===== config.mk =====
export PLATFORM = ihp-sg13g2
export DESIGN_NAME = csr_axi_cmd_master
export DESIGN_NICKNAME = d
export VERILOG_FILES = /design/src/rtl/csr_axi_cmd_master.sv
export SDC_FILE = /design/constraint.sdc
export NUM_CORES = 1
export LEC_CHECK = 0
export BUFFER_PORTS_ARGS = -buffer_cell sg13g2_buf_4
export CAP_MARGIN = 25
export CORE_MARGIN = 20
export CORE_UTILIZATION = 30
export DETAILED_ROUTE_END_ITERATION = 10
export SLEW_MARGIN = 10
export SYNTH_ARGS = -nofsm -noshare
export SYNTH_HDL_FRONTEND = slang
export SYNTH_SLANG_ARGS = --single-unit

===== constraint.sdc =====
create_clock -name aclk -period 1.65 [get_ports aclk]
set_input_delay 0.495 -clock aclk [delete_from_list [all_inputs] [get_ports aclk]]
set_output_delay 0.495 -clock aclk [all_outputs]
set_load 0.005 [all_outputs]

===== src/rtl/csr_axi_cmd_master.sv =====
// Single-outstanding AXI4 master bridging a valid/ready command port to single-beat
// reads/writes on the CSR slave, with one response per command and a wait-state timeout.
module csr_axi_cmd_master #(
    parameter int unsigned             AXI_ID_WIDTH   = 8,
    parameter int unsigned             AXI_ADDR_WIDTH = 12,
    parameter int unsigned             AXI_DATA_WIDTH = 32,
    parameter logic [AXI_ID_WIDTH-1:0] MST_ID         = 8'h5A,
    parameter int unsigned             TIMEOUT_CYC    = 1024
) (
    input  logic                          aclk,
    input  logic                          arstn,
    input  logic                          cmd_valid,
    output logic                          cmd_ready,
    input  logic                          cmd_write,
    input  logic [AXI_ADDR_WIDTH-1:0]     cmd_addr,
    input  logic [AXI_DATA_WIDTH-1:0]     cmd_wdata,
    input  logic [AXI_DATA_WIDTH/8-1:0]   cmd_wstrb,
    output logic                          rsp_valid,
    input  logic                          rsp_ready,
    output logic [AXI_DATA_WIDTH-1:0]     rsp_rdata,
    output logic [1:0]                    rsp_resp,
    output logic                          rsp_id_err,
    output logic                          rsp_timeout,
    output logic                          axi_awvalid,
    input  logic                          axi_awready,
    output logic [AXI_ADDR_WIDTH-1:0]     axi_awaddr,
    output logic [AXI_ID_WIDTH-1:0]       axi_awid,
    output logic                          axi_wvalid,
    input  logic                          axi_wready,
    output logic [AXI_DATA_WIDTH-1:0]     axi_wdata,
    output logic [AXI_DATA_WIDTH/8-1:0]   axi_wstrb,
    output logic                          axi_wlast,
    input  logic                          axi_bvalid,
    output logic                          axi_bready,
    input  logic [1:0]                    axi_bresp,
    input  logic [AXI_ID_WIDTH-1:0]       axi_bid,
    output logic                          axi_arvalid,
    input  logic                          axi_arready,
    output logic [AXI_ADDR_WIDTH-1:0]     axi_araddr,
    output logic [AXI_ID_WIDTH-1:0]       axi_arid,
    input  logic                          axi_rvalid,
    output logic                          axi_rready,
    input  logic [AXI_DATA_WIDTH-1:0]     axi_rdata,
    input  logic [1:0]                    axi_rresp,
    input  logic [AXI_ID_WIDTH-1:0]       axi_rid,
    input  logic                          axi_rlast
);
    localparam int unsigned STRB_W = AXI_DATA_WIDTH / 8;
    localparam int unsigned CNT_W  = $clog2(TIMEOUT_CYC + 1);

    typedef enum logic [2:0] {S_IDLE, S_AR, S_R, S_AW_W, S_B, S_RSP} state_t;

    state_t               state, state_next;
    logic [CNT_W-1:0]     tcnt;
    logic                 aw_done, w_done, aw_done_d, w_done_d;
    logic                 cmd_hs, aw_hs, w_hs, ar_hs, r_hs, b_hs, rsp_hs;
    logic                 tmo, abort, wait_state;

    logic                      cmd_ready_d, rsp_valid_d;
    logic                      awvalid_d, wvalid_d, bready_d, arvalid_d, rready_d;
    logic [AXI_ADDR_WIDTH-1:0] awaddr_d, araddr_d;
    logic [AXI_DATA_WIDTH-1:0] wdata_d;
    logic [STRB_W-1:0]         wstrb_d;

    logic unused_rlast;
    assign unused_rlast = axi_rlast;

    assign axi_awid = MST_ID;
    assign axi_arid = MST_ID;

    assign cmd_hs = cmd_valid & cmd_ready;
    assign aw_hs  = axi_awvalid & axi_awready;
    assign w_hs   = axi_wvalid & axi_wready;
    assign ar_hs  = axi_arvalid & axi_arready;
    assign r_hs   = axi_rvalid & axi_rready;
    assign b_hs   = axi_bvalid & axi_bready;
    assign rsp_hs = rsp_valid & rsp_ready;
    assign tmo    = (tcnt == CNT_W'(TIMEOUT_CYC - 1));
    assign wait_state = (state == S_AR) || (state == S_R) || (state == S_AW_W) || (state == S_B);

    always_ff @(posedge aclk or negedge arstn) begin
        if (!arstn) begin
            state   <= S_IDLE;
            tcnt    <= '0;
            aw_done <= 1'b0;
            w_done  <= 1'b0;
        end else begin
            state   <= state_next;
            aw_done <= aw_done_d;
            w_done  <= w_done_d;
            if (state_next != state)
                tcnt <= '0;
            else if (wait_state)
                tcnt <= tcnt + CNT_W'(1);
        end
    end

    // The awaited handshake is tested before tmo so a last-cycle handshake wins.
    always_comb begin
        state_next = state;
        aw_done_d  = 1'b0;
        w_done_d   = 1'b0;
        abort      = 1'b0;
        case (state)
            S_IDLE: if (cmd_hs) state_next = cmd_write ? S_AW_W : S_AR;
            S_AR: begin
                if (ar_hs)    state_next = S_R;
                else if (tmo) begin state_next = S_RSP; abort = 1'b1; end
            end
            S_R: begin
                if (r_hs)     state_next = S_RSP;
                else if (tmo) begin state_next = S_RSP; abort = 1'b1; end
            end
            S_AW_W: begin
                aw_done_d = aw_done | aw_hs;
                w_done_d  = w_done | w_hs;
                if (aw_done_d && w_done_d) state_next = S_B;
                else if (tmo)              begin state_next = S_RSP; abort = 1'b1; end
            end
            S_B: begin
                if (b_hs)     state_next = S_RSP;
                else if (tmo) begin state_next = S_RSP; abort = 1'b1; end
            end
            S_RSP: if (rsp_hs) state_next = S_IDLE;
            default: state_next = S_IDLE;
        endcase
    end

    // Outputs are decoded from the next state and registered; addresses stay
    // valid through the data/response phase for the slave's decoder.
    always_comb begin
        cmd_ready_d = (state_next == S_IDLE);
        rsp_valid_d = (state_next == S_RSP);
        arvalid_d   = (state_next == S_AR);
        rready_d    = (state_next == S_R);
        awvalid_d   = (state_next == S_AW_W) && !aw_done_d;
        wvalid_d    = (state_next == S_AW_W) && !w_done_d;
        bready_d    = (state_next == S_B);
        araddr_d    = '0;
        awaddr_d    = '0;
        wdata_d     = '0;
        wstrb_d     = '0;
        if (state_next == S_AR || state_next == S_R)
            araddr_d = (state == S_IDLE) ? cmd_addr : axi_araddr;
        if (state_next == S_AW_W || state_next == S_B)
            awaddr_d = (state == S_IDLE) ? cmd_addr : axi_awaddr;
        if (wvalid_d) begin
            wdata_d = (state == S_IDLE) ? cmd_wdata : axi_wdata;
            wstrb_d = (state == S_IDLE) ? cmd_wstrb : axi_wstrb;
        end
    end

    always_ff @(posedge aclk or negedge arstn) begin
        if (!arstn) begin
            cmd_ready   <= 1'b0;
            rsp_valid   <= 1'b0;
            axi_arvalid <= 1'b0;
            axi_rready  <= 1'b0;
            axi_awvalid <= 1'b0;
            axi_wvalid  <= 1'b0;
            axi_wlast   <= 1'b0;
            axi_bready  <= 1'b0;
            axi_araddr  <= '0;
            axi_awaddr  <= '0;
            axi_wdata   <= '0;
            axi_wstrb   <= '0;
        end else begin
            cmd_ready   <= cmd_ready_d;
            rsp_valid   <= rsp_valid_d;
            axi_arvalid <= arvalid_d;
            axi_rready  <= rready_d;
            axi_awvalid <= awvalid_d;
            axi_wvalid  <= wvalid_d;
            axi_wlast   <= wvalid_d;
            axi_bready  <= bready_d;
            axi_araddr  <= araddr_d;
            axi_awaddr  <= awaddr_d;
            axi_wdata   <= wdata_d;
            axi_wstrb   <= wstrb_d;
        end
    end

    always_ff @(posedge aclk or negedge arstn) begin
        if (!arstn) begin
            rsp_rdata   <= '0;
            rsp_resp    <= '0;
            rsp_id_err  <= 1'b0;
            rsp_timeout <= 1'b0;
        end else if (cmd_hs) begin
            rsp_rdata   <= '0;
            rsp_resp    <= '0;
            rsp_id_err  <= 1'b0;
            rsp_timeout <= 1'b0;
        end else if (r_hs) begin
            rsp_rdata   <= axi_rdata;
            rsp_resp    <= axi_rresp;
            rsp_id_err  <= (axi_rid != MST_ID);
            rsp_timeout <= 1'b0;
        end else if (b_hs) begin
            rsp_rdata   <= '0;
            rsp_resp    <= axi_bresp;
            rsp_id_err  <= (axi_bid != MST_ID);
            rsp_timeout <= 1'b0;
        end else if (abort) begin
            rsp_rdata   <= '0;
            rsp_resp    <= '0;
            rsp_id_err  <= 1'b0;
            rsp_timeout <= 1'b1;
        end
    end
endmodule


# [After elaboration in Yosys (flattened, before gate mapping)]
# Cells that the tools add are included.
# Widths: inputs -> output; s select.
[totals] input_bits=111 output_inout_bits=120 word_cells=102 reg_bits=119
[op_classes] reduce_logical=14 n_addsub=1 eq_ne=17 bitwise=9 muxes=42
[ops] operator="$mux 32" count=6
[ops] operator="$mux 12" count=3
[ops] operator="$mux 11" count=2
[ops] operator="$mux 3" count=7
[ops] operator="$pmux 3 s6" count=1
[ops] operator="$ne 8x7->1 const B" count=2
[ops] operator="$mux 1" count=15
[ops] operator="$eq 3x2->1 const B" count=4
[ops] operator="$eq 3x3->1 const B" count=4
[ops] operator="$add 11x1->11 const B" count=1
[ops] operator="$eq 11x10->1 const B" count=1
[ops] operator="$mux 2" count=5
[ops] operator="$mux 4" count=2
[ops] operator="$and 1x1->1" count=7
[ops] operator="$eq 3x1->1 const B" count=2
[ops] operator="$logic_not 3->1" count=2
[ops] operator="$logic_or 1x1->1" count=5
[ops] operator="$ne 2x1->1 const B" count=2
[ops] operator="$pmux 1 s4" count=1
[ops] operator="$reduce_bool 4->1" count=1
[ops] operator="$logic_and 1x1->1" count=3
[ops] operator="$ne 3x3->1" count=1
[ops] operator="$logic_not 1->1" count=2
[ops] operator="$ne 2x2->1 const B" count=1
[ops] operator="2 further kinds" count=3

# [Depth between registers and ports, before layout]
# Gate-level depths: netlist (run 1).
[depth] depth_word=9 depth_mapped=11 ltp_nobuf=7

# [Least setup slack after synthesis (run 1)]
# OpenSTA, ideal clock, no wires.
[synth_timing] path_type="input to register" startpoint="input port axi_wready" endpoint="register axi_awaddr[1]" arrival_time_ns=1.374 n_path_buf=2 cell_stages=8 setup_time_ns=0.122 slack_ns=0.154 required_time_ns=1.528 path_cell_list="a21o_1 -> a221oi_1 -> a22oi_1 -> nand4_1 -> buf_8 -> a22oi_1 -> buf_8 -> a21oi_2"
[synth_via] elab_chain_cells=8 word_cells_on_any_way=10 classes_between="3 x eq/ne; 3 x mux; 2 x bitwise; 2 x reduce/logical"
[synth_rtl] item="start: declaration" line="29" text="input logic axi_wready,"
[synth_rtl] item="$and 1x1->1 (*)" line="73" text="assign w_hs = axi_wvalid & axi_wready;"
[synth_rtl] item="$or 1x1->1 (*)" line="116" text="w_done_d = w_done | w_hs;"
[synth_rtl] item="$logic_and 1x1->1 (*)" line="117" text="if (aw_done_d && w_done_d) state_next = S_B;"
[synth_rtl] item="$mux 3 (*)" line="117"
[synth_rtl] item="$pmux 3 s6 (*)" line="104" text="case (state)"
[synth_rtl] item="net state_next[0]" line="53" text="state_t state, state_next;"
[synth_rtl] item="$eq 3x2->1 or $eq 3x3->1 (tied branches)" line="145" text="if (state_next == S_AW_W || state_next == S_B)"
[synth_rtl] item="$logic_or 1x1->1 (*)" line="145"
[synth_rtl] item="$ne 2x2->1 (no source line) or $mux 12 (tied branches)"
[synth_rtl] item="end signal: assignment" line="177" text="axi_awaddr <= awaddr_d;"
[synth_rtl] item="end: declaration" line="26" text="output logic [AXI_ADDR_WIDTH-1:0] axi_awaddr,"
# Mark *: on every way through the listed nets, which the timed path passes. The rest lies on a longest branch.
# A chain may end at the register's enable or synchronous reset.

# [Worst setup path after layout (run 1)]
[layout_timing] startpoint="register tcnt[3]" endpoint="register axi_araddr[2]"
[layout_via] elab_chain_cells=7 word_cells_on_any_way=12 classes_between="4 x eq/ne; 7 x mux; 1 x reduce/logical"
[layout_rtl] item="start: declaration" line="54" text="logic [CNT_W-1:0] tcnt;"
[layout_rtl] item="start signal: assignment" line="94" text="tcnt <= tcnt + CNT_W'(1);"
[layout_rtl] item="$eq 11x10->1 (*)" line="78" text="assign tmo = (tcnt == CNT_W'(TIMEOUT_CYC - 1));"
[layout_rtl] item="$mux 3 (*)"
[layout_rtl] item="$mux 3 (on tied branches)"
[layout_rtl] item="$pmux 3 s6 (*)" line="104"
[layout_rtl] item="$eq 3x1->1 or $eq 3x2->1 (tied branches)" line="143" text="if (state_next == S_AR || state_next == S_R)"
[layout_rtl] item="$logic_or 1x1->1 (*)" line="143"
[layout_rtl] item="$ne 2x1->1 (no source line) or $mux 12 (tied branches)"
[layout_rtl] item="end signal: assignment" line="176" text="axi_araddr <= araddr_d;"
[layout_rtl] item="end: declaration" line="39" text="output logic [AXI_ADDR_WIDTH-1:0] axi_araddr,"
# Every way passes the cells marked *; elsewhere a longest branch is shown, timed or not.

==> impl_metrics.tcl, run 1 <==
set metrics [dict create \
    status "complete, but fails checks" \
    violations "fanout limit" \
    via_count 4883 \
    post-route-min-period_ps 1530 \
    fin_crit_sh 0.926 \
    drive_above_1_share 0.385 \
    grtUsageTotal 0.0682 \
    maxSlewHeadroom 0.890 \
    dp_hpwl_um 21000 \
    cp_max_fo 6 \
    drc 0 \
    die_area_sq_um 50200 \
    grt_pass1_wl_um 38600 \
    tightest_slew_ps 276 \
    vias_per_cell 5.43 \
    io_pins 231 \
    drt_pass1_iterations 4 \
    final_area_sq_um 15200 \
    antenna_found_initial 0 \
    routabilityCongestion 0.639 \
    root_buffer "buf_8" \
    rows 47 \
    initialDrtViolationCount 215 \
    synth_area_sq_um 10200 \
    path_clk_slew_ps 20 \
    wl_per_cell_um 28.6 \
    place_area_sq_um 13700 \
    yosys.cell_types.count 35 \
    nNetsFinal 1003 \
    ant_nets 0 \
    finalSetupViolCount 0 \
    fmax_ghz 0.655 \
    portBuffers 213 \
    start_util 0.311 \
    seq_area_sq_um 5830 \
    grt_max_degree 17 \
    ys_seq_elements 119 \
    required_ps 1880 \
    syn_inst 563 \
    rsz0062_at_grt "no" \
    hold_violations 0 \
    clk_latency_ps 370 \
    diodes 0 \
    core_sq_um 32700 \
    p_leak_nw 1220 \
    clk_path_buf_depth 3 \
    layout-area-overhead-vs-synth_pct 49.9 \
    cts.sinks 119 \
    fillers 1911 \
    slew_viol_final 0 \
    h-tree-depth 5 \
    final_common_cell "buf_4" \
    clock_skew_ps 15.0 \
    cts_tree "built" \
    synth_warnings 1 \
    drt_wl_total_um 25700 \
    overflow 0 \
    ir_worst_vdd_v 0.0107 \
    synth_area_per_cell_sq_um 18.1 \
    max-cap-violations 0 \
    num_tap_cells 0 \
    multi_input_area_sq_um 3390 \
    die_h_um 224 \
    cellPowerDensity_nw_per_um2 897 \
    cts_made_buffers 49 \
    die_w_um 224 \
    hp-class "flip-flop to flip-flop" \
    drv_fanout 1 \
    power_mw 13.7 \
    cp-start-kind "flip-flop" \
    grt_pass1_vias 5254 \
    cp_data_arrival_time_ps 1760 \
    ys_seq_area_frac 0.574 \
    crit_type "flip-flop to flip-flop" \
    final_cell_mix "buf_4 (220), nand2_1 (130), dfrbpq_1 (119), buf_1 (67), inv_1 (48)" \
    cp-end-kind "flip-flop" \
]
[critical path: stages (launching register included)]
cell	delay [ps]
dfrbpq_1	210
nand4_1	180
nor4_2	200
buf_2	150
nand3_1	110
and3_2	160
buf_1	100
a221oi_1	150
nor2b_1	130
[Yosys cell counts, drive strengths merged]
cell / n / share of area
a21o: 5 / 0.0062
nand2: 130 / 0.093
or4: 2 / 0.0029
inv: 40 / 0.023
dfrbpq: 119 / 0.57
nand3: 12 / 0.011
buf: 55 / 0.069
nor2: 20 / 0.014
mux2: 1 / 0.0018
tielo: 1 / 0.00071
nand4: 7 / 0.0075
o21ai: 10 / 0.0089
xor2: 7 / 0.010
nand3b: 2 / 0.0025
and4: 1 / 0.0014
nor2b: 15 / 0.014
and2: 4 / 0.0036
xnor2: 4 / 0.0057
a21oi: 59 / 0.074
a221oi: 13 / 0.019
nor3: 8 / 0.0071
a22oi: 36 / 0.038
tiehi: 1 / 0.00071
nand2b: 3 / 0.0027
nor4: 4 / 0.0054
and3: 3 / 0.0037
or3: 1 / 0.0012
[report_power, final]
part           internal [mW]  switching [mW]
Combinational           2.06            1.94
Sequential              5.26           0.379
Clock                   2.88            1.15
Total                   10.2            3.47
[kinds of logic after synthesis]
| kind of cell | Yosys count | synth area share |
|---|---|---|
| AND/OR/NAND/NOR | 212 | 0.170 |
| AO/OA/AOI/OAI | 123 | 0.146 |
| buffers and inverters | 95 | 0.0916 |
| other | 2 | 0.00143 |
| XOR/XNOR | 11 | 0.0157 |
| multiplexers | 1 | 0.00178 |
| flip-flops | 119 | 0.574 |
[metrics by stage]
stage	std cells	util	worst slack (ps)	TNS, ps	hold WS (ps)
3_5_place_dp	840	0.419	-114	-4560	278
2_1_floorplan	577	-	154	0	268
4_1_cts	898	0.466	51.5	0	263
5_1_grt	899	0.467	1.14	0	246
6_report	899	0.467	122	0	290
3_3_place_gp	840	0.419	-67.0	-2640	277
[layout make-up]
type                       instances  area share
multi-input combinational        347       0.222
clock inverter                     9     0.00321
inverter                          40      0.0151
sequential                       119       0.382
timing repair buffer             319       0.270
clock buffer                      49      0.0987
tie                               16     0.00762
[flip-flops by register name, summed over array words and instances, names as in the netlist, 2 cells and up]
name / flops
rsp_resp: 2
axi_araddr: 12
axi_wdata: 32
state: 3
axi_wstrb: 4
axi_awaddr: 12
tcnt: 11
rsp_rdata: 32
[per-layer routing]
layer | track usage | wire length (um) | part of all wire | up-vias
Metal5 | 0 | 1 | 0.000039 | -
Metal4 | 0 | 218 | 0.0085 | 2
Metal3 | 0.122 | 12700 | 0.50 | 43
Metal2 | 0.154 | 12700 | 0.50 | 2212
Metal1 | - | - | - | 2626
[repair_timing]
| item | in CTS | in global routing |
|---|---|---|
| hold buffers | 0 | 0 |
| setup buffers | 0 | 1 |
| setup endpoints to repair | 0 | 27 |
| resized for setup | 0 | 2 |
[final timing paths]
| path | start | end | slack (ps) | depth (start not counted) |
|---|---|---|---|---|
| worst min-delay path | rsp_timeout$_DFFE_PN0P_ | rsp_timeout$_DFFE_PN0P_ | 290 | 2 |
| worst max-delay path | tcnt[3]$_DFFE_PN0P_ | axi_araddr[2]$_DFFE_PN0P_ | 120 | 8 |
| min in group asynchronous | arstn | axi_araddr[3]$_DFFE_PN0P_ | 460 | 2 |
| worst max register to register | tcnt[3]$_DFFE_PN0P_ | axi_araddr[2]$_DFFE_PN0P_ | 120 | 8 |
| max in group asynchronous | arstn | rsp_rdata[5]$_DFFE_PN0P_ | 830 | 3 |
| worst min register to register | rsp_timeout$_DFFE_PN0P_ | rsp_timeout$_DFFE_PN0P_ | 290 | 2 |
(Power assumes the default switching activity.)
==> inputs of run 2 (changes only) <==
Settings changed: CORE_UTILIZATION 30 to 50, PLACE_DENSITY set to 0.81.
==> impl_metrics.tcl, run 2 (synthesized netlist as in run 1, its figures left out) <==
set metrics [dict create \
    p_switching_mw 3.53 \
    pwr-share-comb 0.297 \
    min_path_cells 2 \
    diodes 0 \
    worst_slack_ps 77.0 \
    die_area_sq_um 33300 \
    p_leak_nw 452 \
    crit_buf_inv 3 \
    setup.worst_path.start "tcnt[6]$_DFFE_PN0P_" \
    slowest_delay_ps 200 \
    cellPowerDensity_nw_per_um2 904 \
    dp_hpwl_um 20500 \
    vias_per_cell 5.71 \
    tightest_slew_ps 322 \
    cp-start-kind "flip-flop" \
    overflow 0 \
    wl_per_cell_um 29.1 \
    grt_max_degree 17 \
    start_util 0.512 \
    status "complete, but fails checks" \
    io_pins 231 \
    fmax_ghz 0.636 \
    critPathSlowestCell "dfrbpq_1" \
    path_cells "nand4_1, nor4_2, buf_1, a21o_1, a21o_1, buf_4, a21oi_1, buf_8, nor2b_1" \
    p_seq_frac 0.412 \
    cts_tree "built" \
    wl_metal3_um 11600 \
    die_h_um 183 \
    switching_share 0.257 \
    initialDrtViolationCount 266 \
    final_cell_mix "buf_4 (221), nand2_1 (130), dfrbpq_1 (119), buf_1 (72), inv_1 (48)" \
    drc 0 \
    final_util 0.766 \
    critical_path.most_common_cell "a21o_1" \
    final_area_sq_um 15200 \
    antenna_found_initial 0 \
    clock_skew_ps 9.49 \
    hp-class "flip-flop to flip-flop" \
    metal3_usage 0.164 \
    portBuffers 213 \
    fin_crit_sh 0.953 \
    cp-end-kind "flip-flop" \
    timing.rr.start "tcnt[6]$_DFFE_PN0P_" \
    fillers 759 \
    grtUsageTotal 0.105 \
    cts_hold_buf 0 \
    drt_pass1_iterations 5 \
    rsz0062_at_grt "yes" \
    grt_use_metal2 0.268 \
    drv_fanout 1 \
    h-tree-depth 5 \
    cts_made_buffers 49 \
    routabilityCongestion 0.619 \
    cts.sinks 119 \
    core_sq_um 19900 \
    critPathTopFamily "simple AND/OR/NAND/NOR gates" \
    crit_type "flip-flop to flip-flop" \
    max-cap-violations 0 \
    layout-area-overhead-vs-synth_pct 49.7 \
    reg2reg_depth 9 \
    hold_violations 0 \
    final_common_cell "buf_4" \
    nNetsFinal 1002 \
    grt_pass1_vias 5416 \
    ant_nets 0 \
    ir_worst_vdd_v 0.0288 \
    min_to "rsp_resp[0]$_DFFE_PN0P_" \
    drive_above_1_share 0.379 \
    violations "fanout limit" \
    r2r-end "axi_araddr[3]$_DFFE_PN0P_" \
    grt_pass1_wl_um 39900 \
    place_area_sq_um 13600 \
    via_count 5124 \
    p_int_mw 10.2 \
    slew_viol_final 0 \
    dp_slack_ps -59.7 \
    largestRegisters "axi_wdata x32, rsp_rdata x32" \
    cp_data_arrival_time_ps 1800 \
    path_clk_slew_ps 20 \
    root_buffer "buf_8" \
    grt_use_metal4 0.00108 \
    rrSetupSlack_ps 80 \
    wl_metal4_um 702 \
    drt_wl_total_um 26100 \
    die_w_um 183 \
    clk_path_buf_depth 3 \
    finalSetupViolCount 0 \
    rows 37 \
    hp-start "rsp_resp[0]$_DFFE_PN0P_" \
    cp_max_fo 8 \
    clk_latency_ps 360 \
    required_ps 1880 \
    num_tap_cells 0 \
    post-route-min-period_ps 1570 \
    clkPwrFrac 0.291 \
    grt.busiest_layer "Metal2" \
    maxSlewHeadroom 0.872 \
    wl_metal2_um 13800 \
]
==> run 2: worst max path at each step <==
stage | to | depth (start not counted)
finish | axi_araddr[3]$_DFFE_PN0P_ | 9
global route | axi_wstrb[0]$_DFFE_PN0P_ | 10
CTS | axi_wstrb[2]$_DFFE_PN0P_ | 10
detailed placement | axi_wstrb[2]$_DFFE_PN0P_ | 10
global placement | axi_wdata[0]$_DFFE_PN0P_ | 10
floorplan | axi_awaddr[1]$_DFFE_PN0P_ | 8
==> run 2: what timing repair did <==
action	CTS	global route
setup buffers	0	4
resized for setup	0	3
hold endpoints to repair	0	0
setup endpoints to repair	0	48
==> run 2: worst register-to-register path, stage by stage, from the launching register on <==
cell      delay (ps)
dfrbpq_1         200
nand4_1          190
nor4_2           170
buf_1            120
a21o_1           110
a21o_1           150
buf_4            150
a21oi_1          140
buf_8            130
nor2b_1           70
==> run 2: layout make-up <==
cell class,instances,area [sq um],share of cell area
Inverter,40,230,0.0151
Tie cell,16,116,0.00763
Timing Repair Buffer,318,4090,0.269
Clock buffer,49,1500,0.0989
Clock inverter,9,49.0,0.00322
Sequential cell,119,5830,0.383
Multi-Input combinational cell,347,3400,0.223
==> run 2: stage by stage <==
stage | hold slack, ps | std cells | setup TNS, ps | total power [mW]
2_1_floorplan | 268 | 577 | 0 | 7.90
6_report | 279 | 898 | 0 | 13.7
3_3_place_gp | 278 | 836 | -945 | 9.53
5_1_grt | 278 | 898 | -67.1 | 14.4
4_1_cts | 284 | 894 | 0 | 13.8
3_5_place_dp | 276 | 836 | -718 | 9.68
==> run 2: power groups by stage <==
| stage | logic [mW] | clock network, mW | registers (mW) |
|---|---|---|---|
| floorplan | 2.32 | 0 | 5.58 |
| global placement | 3.89 | 0 | 5.64 |
| detailed placement | 4.01 | 0 | 5.67 |
| CTS | 4.07 | 4.04 | 5.66 |
| global route | 4.43 | 4.19 | 5.74 |
| finish | 4.08 | 4.01 | 5.66 |
==> run 2: per-layer routing <==
layer	part of all wire	vias to the layer above
Metal5	0.00092	-
Metal4	0.027	2
Metal3	0.44	106
Metal2	0.53	2392
Metal1	-	2624
==> inputs of run 3 (changes only) <==
Settings changed: CORE_MARGIN 20 to unset.
==> impl_metrics.tcl, run 3 (synthesized netlist as in run 1, its figures left out) <==
set metrics [dict create \
    place_area_sq_um 13600 \
    critPathSlowestCell "dfrbpq_1" \
    clock_skew_ps 6.08 \
    worst_slack_ps 90.6 \
    dp_slack_ps -132 \
    ir_worst_vdd_v 0.0160 \
    p_leak_nw 456 \
    power_mw 13.7 \
    fillers 772 \
    start_util 0.512 \
    cp_data_arrival_time_ps 1790 \
    grtUsageTotal 0.108 \
    fin_crit_sh 0.945 \
    cts.sinks 119 \
    cellPowerDensity_nw_per_um2 904 \
    cp-start-kind "flip-flop" \
    required_ps 1880 \
    crit_type "flip-flop to flip-flop" \
    critPathTopFamily "simple AND/OR/NAND/NOR gates" \
    clk_latency_ps 360 \
    antenna_found_initial 0 \
    dp_hpwl_um 19900 \
    hold_violations 0 \
    ant_nets 0 \
    rrSetupSlack_ps 90 \
    hp-start "rsp_resp[1]$_DFFE_PN0P_" \
    path_clk_slew_ps 20 \
    h-tree-depth 5 \
    place_inst 832 \
    final_cell_mix "buf_4 (221), nand2_1 (130), dfrbpq_1 (117), buf_1 (62), inv_1 (48)" \
    seq_area_sq_um 5830 \
    wl_per_cell_um 28.7 \
    portBuffers 213 \
    die_w_um 178 \
    cp_max_fo 8 \
    rows 37 \
    root_buffer "buf_8" \
    min_to "rsp_resp[1]$_DFFE_PN0P_" \
    drt_pass1_iterations 4 \
    maxSlewHeadroom 0.857 \
    grt_pass1_wl_um 38500 \
    io_pins 231 \
    num_tap_cells 0 \
    grt_pass1_vias 5314 \
    reg2reg_depth 10 \
    layout-area-overhead-vs-synth_pct 49.3 \
    cts_made_buffers 49 \
    finalSetupViolCount 0 \
    die_area_sq_um 31500 \
    crit_buf_inv 4 \
    largestRegisters "axi_wdata x32, rsp_rdata x32" \
    setup_tns_ps 0 \
    multi_input_area_sq_um 3400 \
    vias_per_cell 5.75 \
    timing.rr.start "tcnt[3]$_DFFE_PN0P_" \
    violations "fanout limit" \
    nNetsFinal 996 \
    final_area_sq_um 15200 \
    drive_above_1_share 0.389 \
    final_util 0.764 \
    hp-class "flip-flop to flip-flop" \
    r2r-end "axi_wdata[3]$_DFFE_PN0P_" \
    fin_hold_ws_ps 290 \
    fmax_ghz 0.641 \
    clk_path_buf_depth 3 \
    status "complete, but fails checks" \
    via_count 5129 \
    routabilityCongestion 0.576 \
    cts_tree "built" \
    instances_no_fill 892 \
    min_path_cells 2 \
    post-route-min-period_ps 1560 \
    drt_wl_total_um 25600 \
    drc 0 \
    tightest_slew_ps 359 \
    grt_max_degree 17 \
    die_h_um 178 \
    overflow 0 \
    drv_fanout 1 \
    final_common_cell "buf_4" \
    slew_viol_final 0 \
    path_cells "nand4_1, nor4_2, buf_2, buf_1, o21ai_1, nand4_1, nand3_1, buf_8, buf_2, a21oi_1" \
    diodes 0 \
    slowest_delay_ps 220 \
    initialDrtViolationCount 294 \
    cp-end-kind "flip-flop" \
    core_sq_um 19900 \
    max-cap-violations 0 \
]
[run 3: report_power, final]
group          internal (mW)  total, mW  switching [mW]
clock                   2.88       4.02            1.14
sequential              5.27       5.67           0.403
combinational           2.03       4.02            1.99
[run 3: tightest hold or removal path: stages (launching register included)]
cell and delay, ps:
dfrbpq_1 180, nand2_1 40, nand2_1 40
[run 3: layer usage]
metal,up-vias,GRT usage,wire length (um)
Metal4,2,0.00259,871
Metal5,-,0,3
Metal1,2615,-,-
Metal3,145,0.160,11000
Metal2,2367,0.282,13700
[run 3: final cells by class]
type                            instances  area share
Sequential cell                       119       0.384
Clock inverter                          9     0.00323
Clock buffer                           49      0.0991
Multi-Input combinational cell        347       0.224
Timing Repair Buffer                  312       0.266
Tie cell                               16     0.00765
Inverter                               40      0.0152
[run 3: what timing repair did]
item	CTS	global route
hold buffers	0	0
endpoints found under the setup margin	1	59
pin swaps	1	3
setup buffers	0	2
gates resized for setup	0	6
[run 3: worst max path at each step]
| stage | from | end | depth (start not counted) |
|---|---|---|---|
| floorplan | axi_wready | axi_awaddr[1]$_DFFE_PN0P_ | 8 |
| global placement | axi_wready | axi_awaddr[8]$_DFFE_PN0P_ | 9 |
| detailed placement | axi_wready | axi_araddr[7]$_DFFE_PN0P_ | 9 |
| CTS | tcnt[2]$_DFFE_PN0P_ | axi_araddr[7]$_DFFE_PN0P_ | 8 |
| global route | state[1]$_DFF_PN0_ | tcnt[5]$_DFFE_PN0P_ | 7 |
| finish | tcnt[3]$_DFFE_PN0P_ | axi_wdata[3]$_DFFE_PN0P_ | 10 |
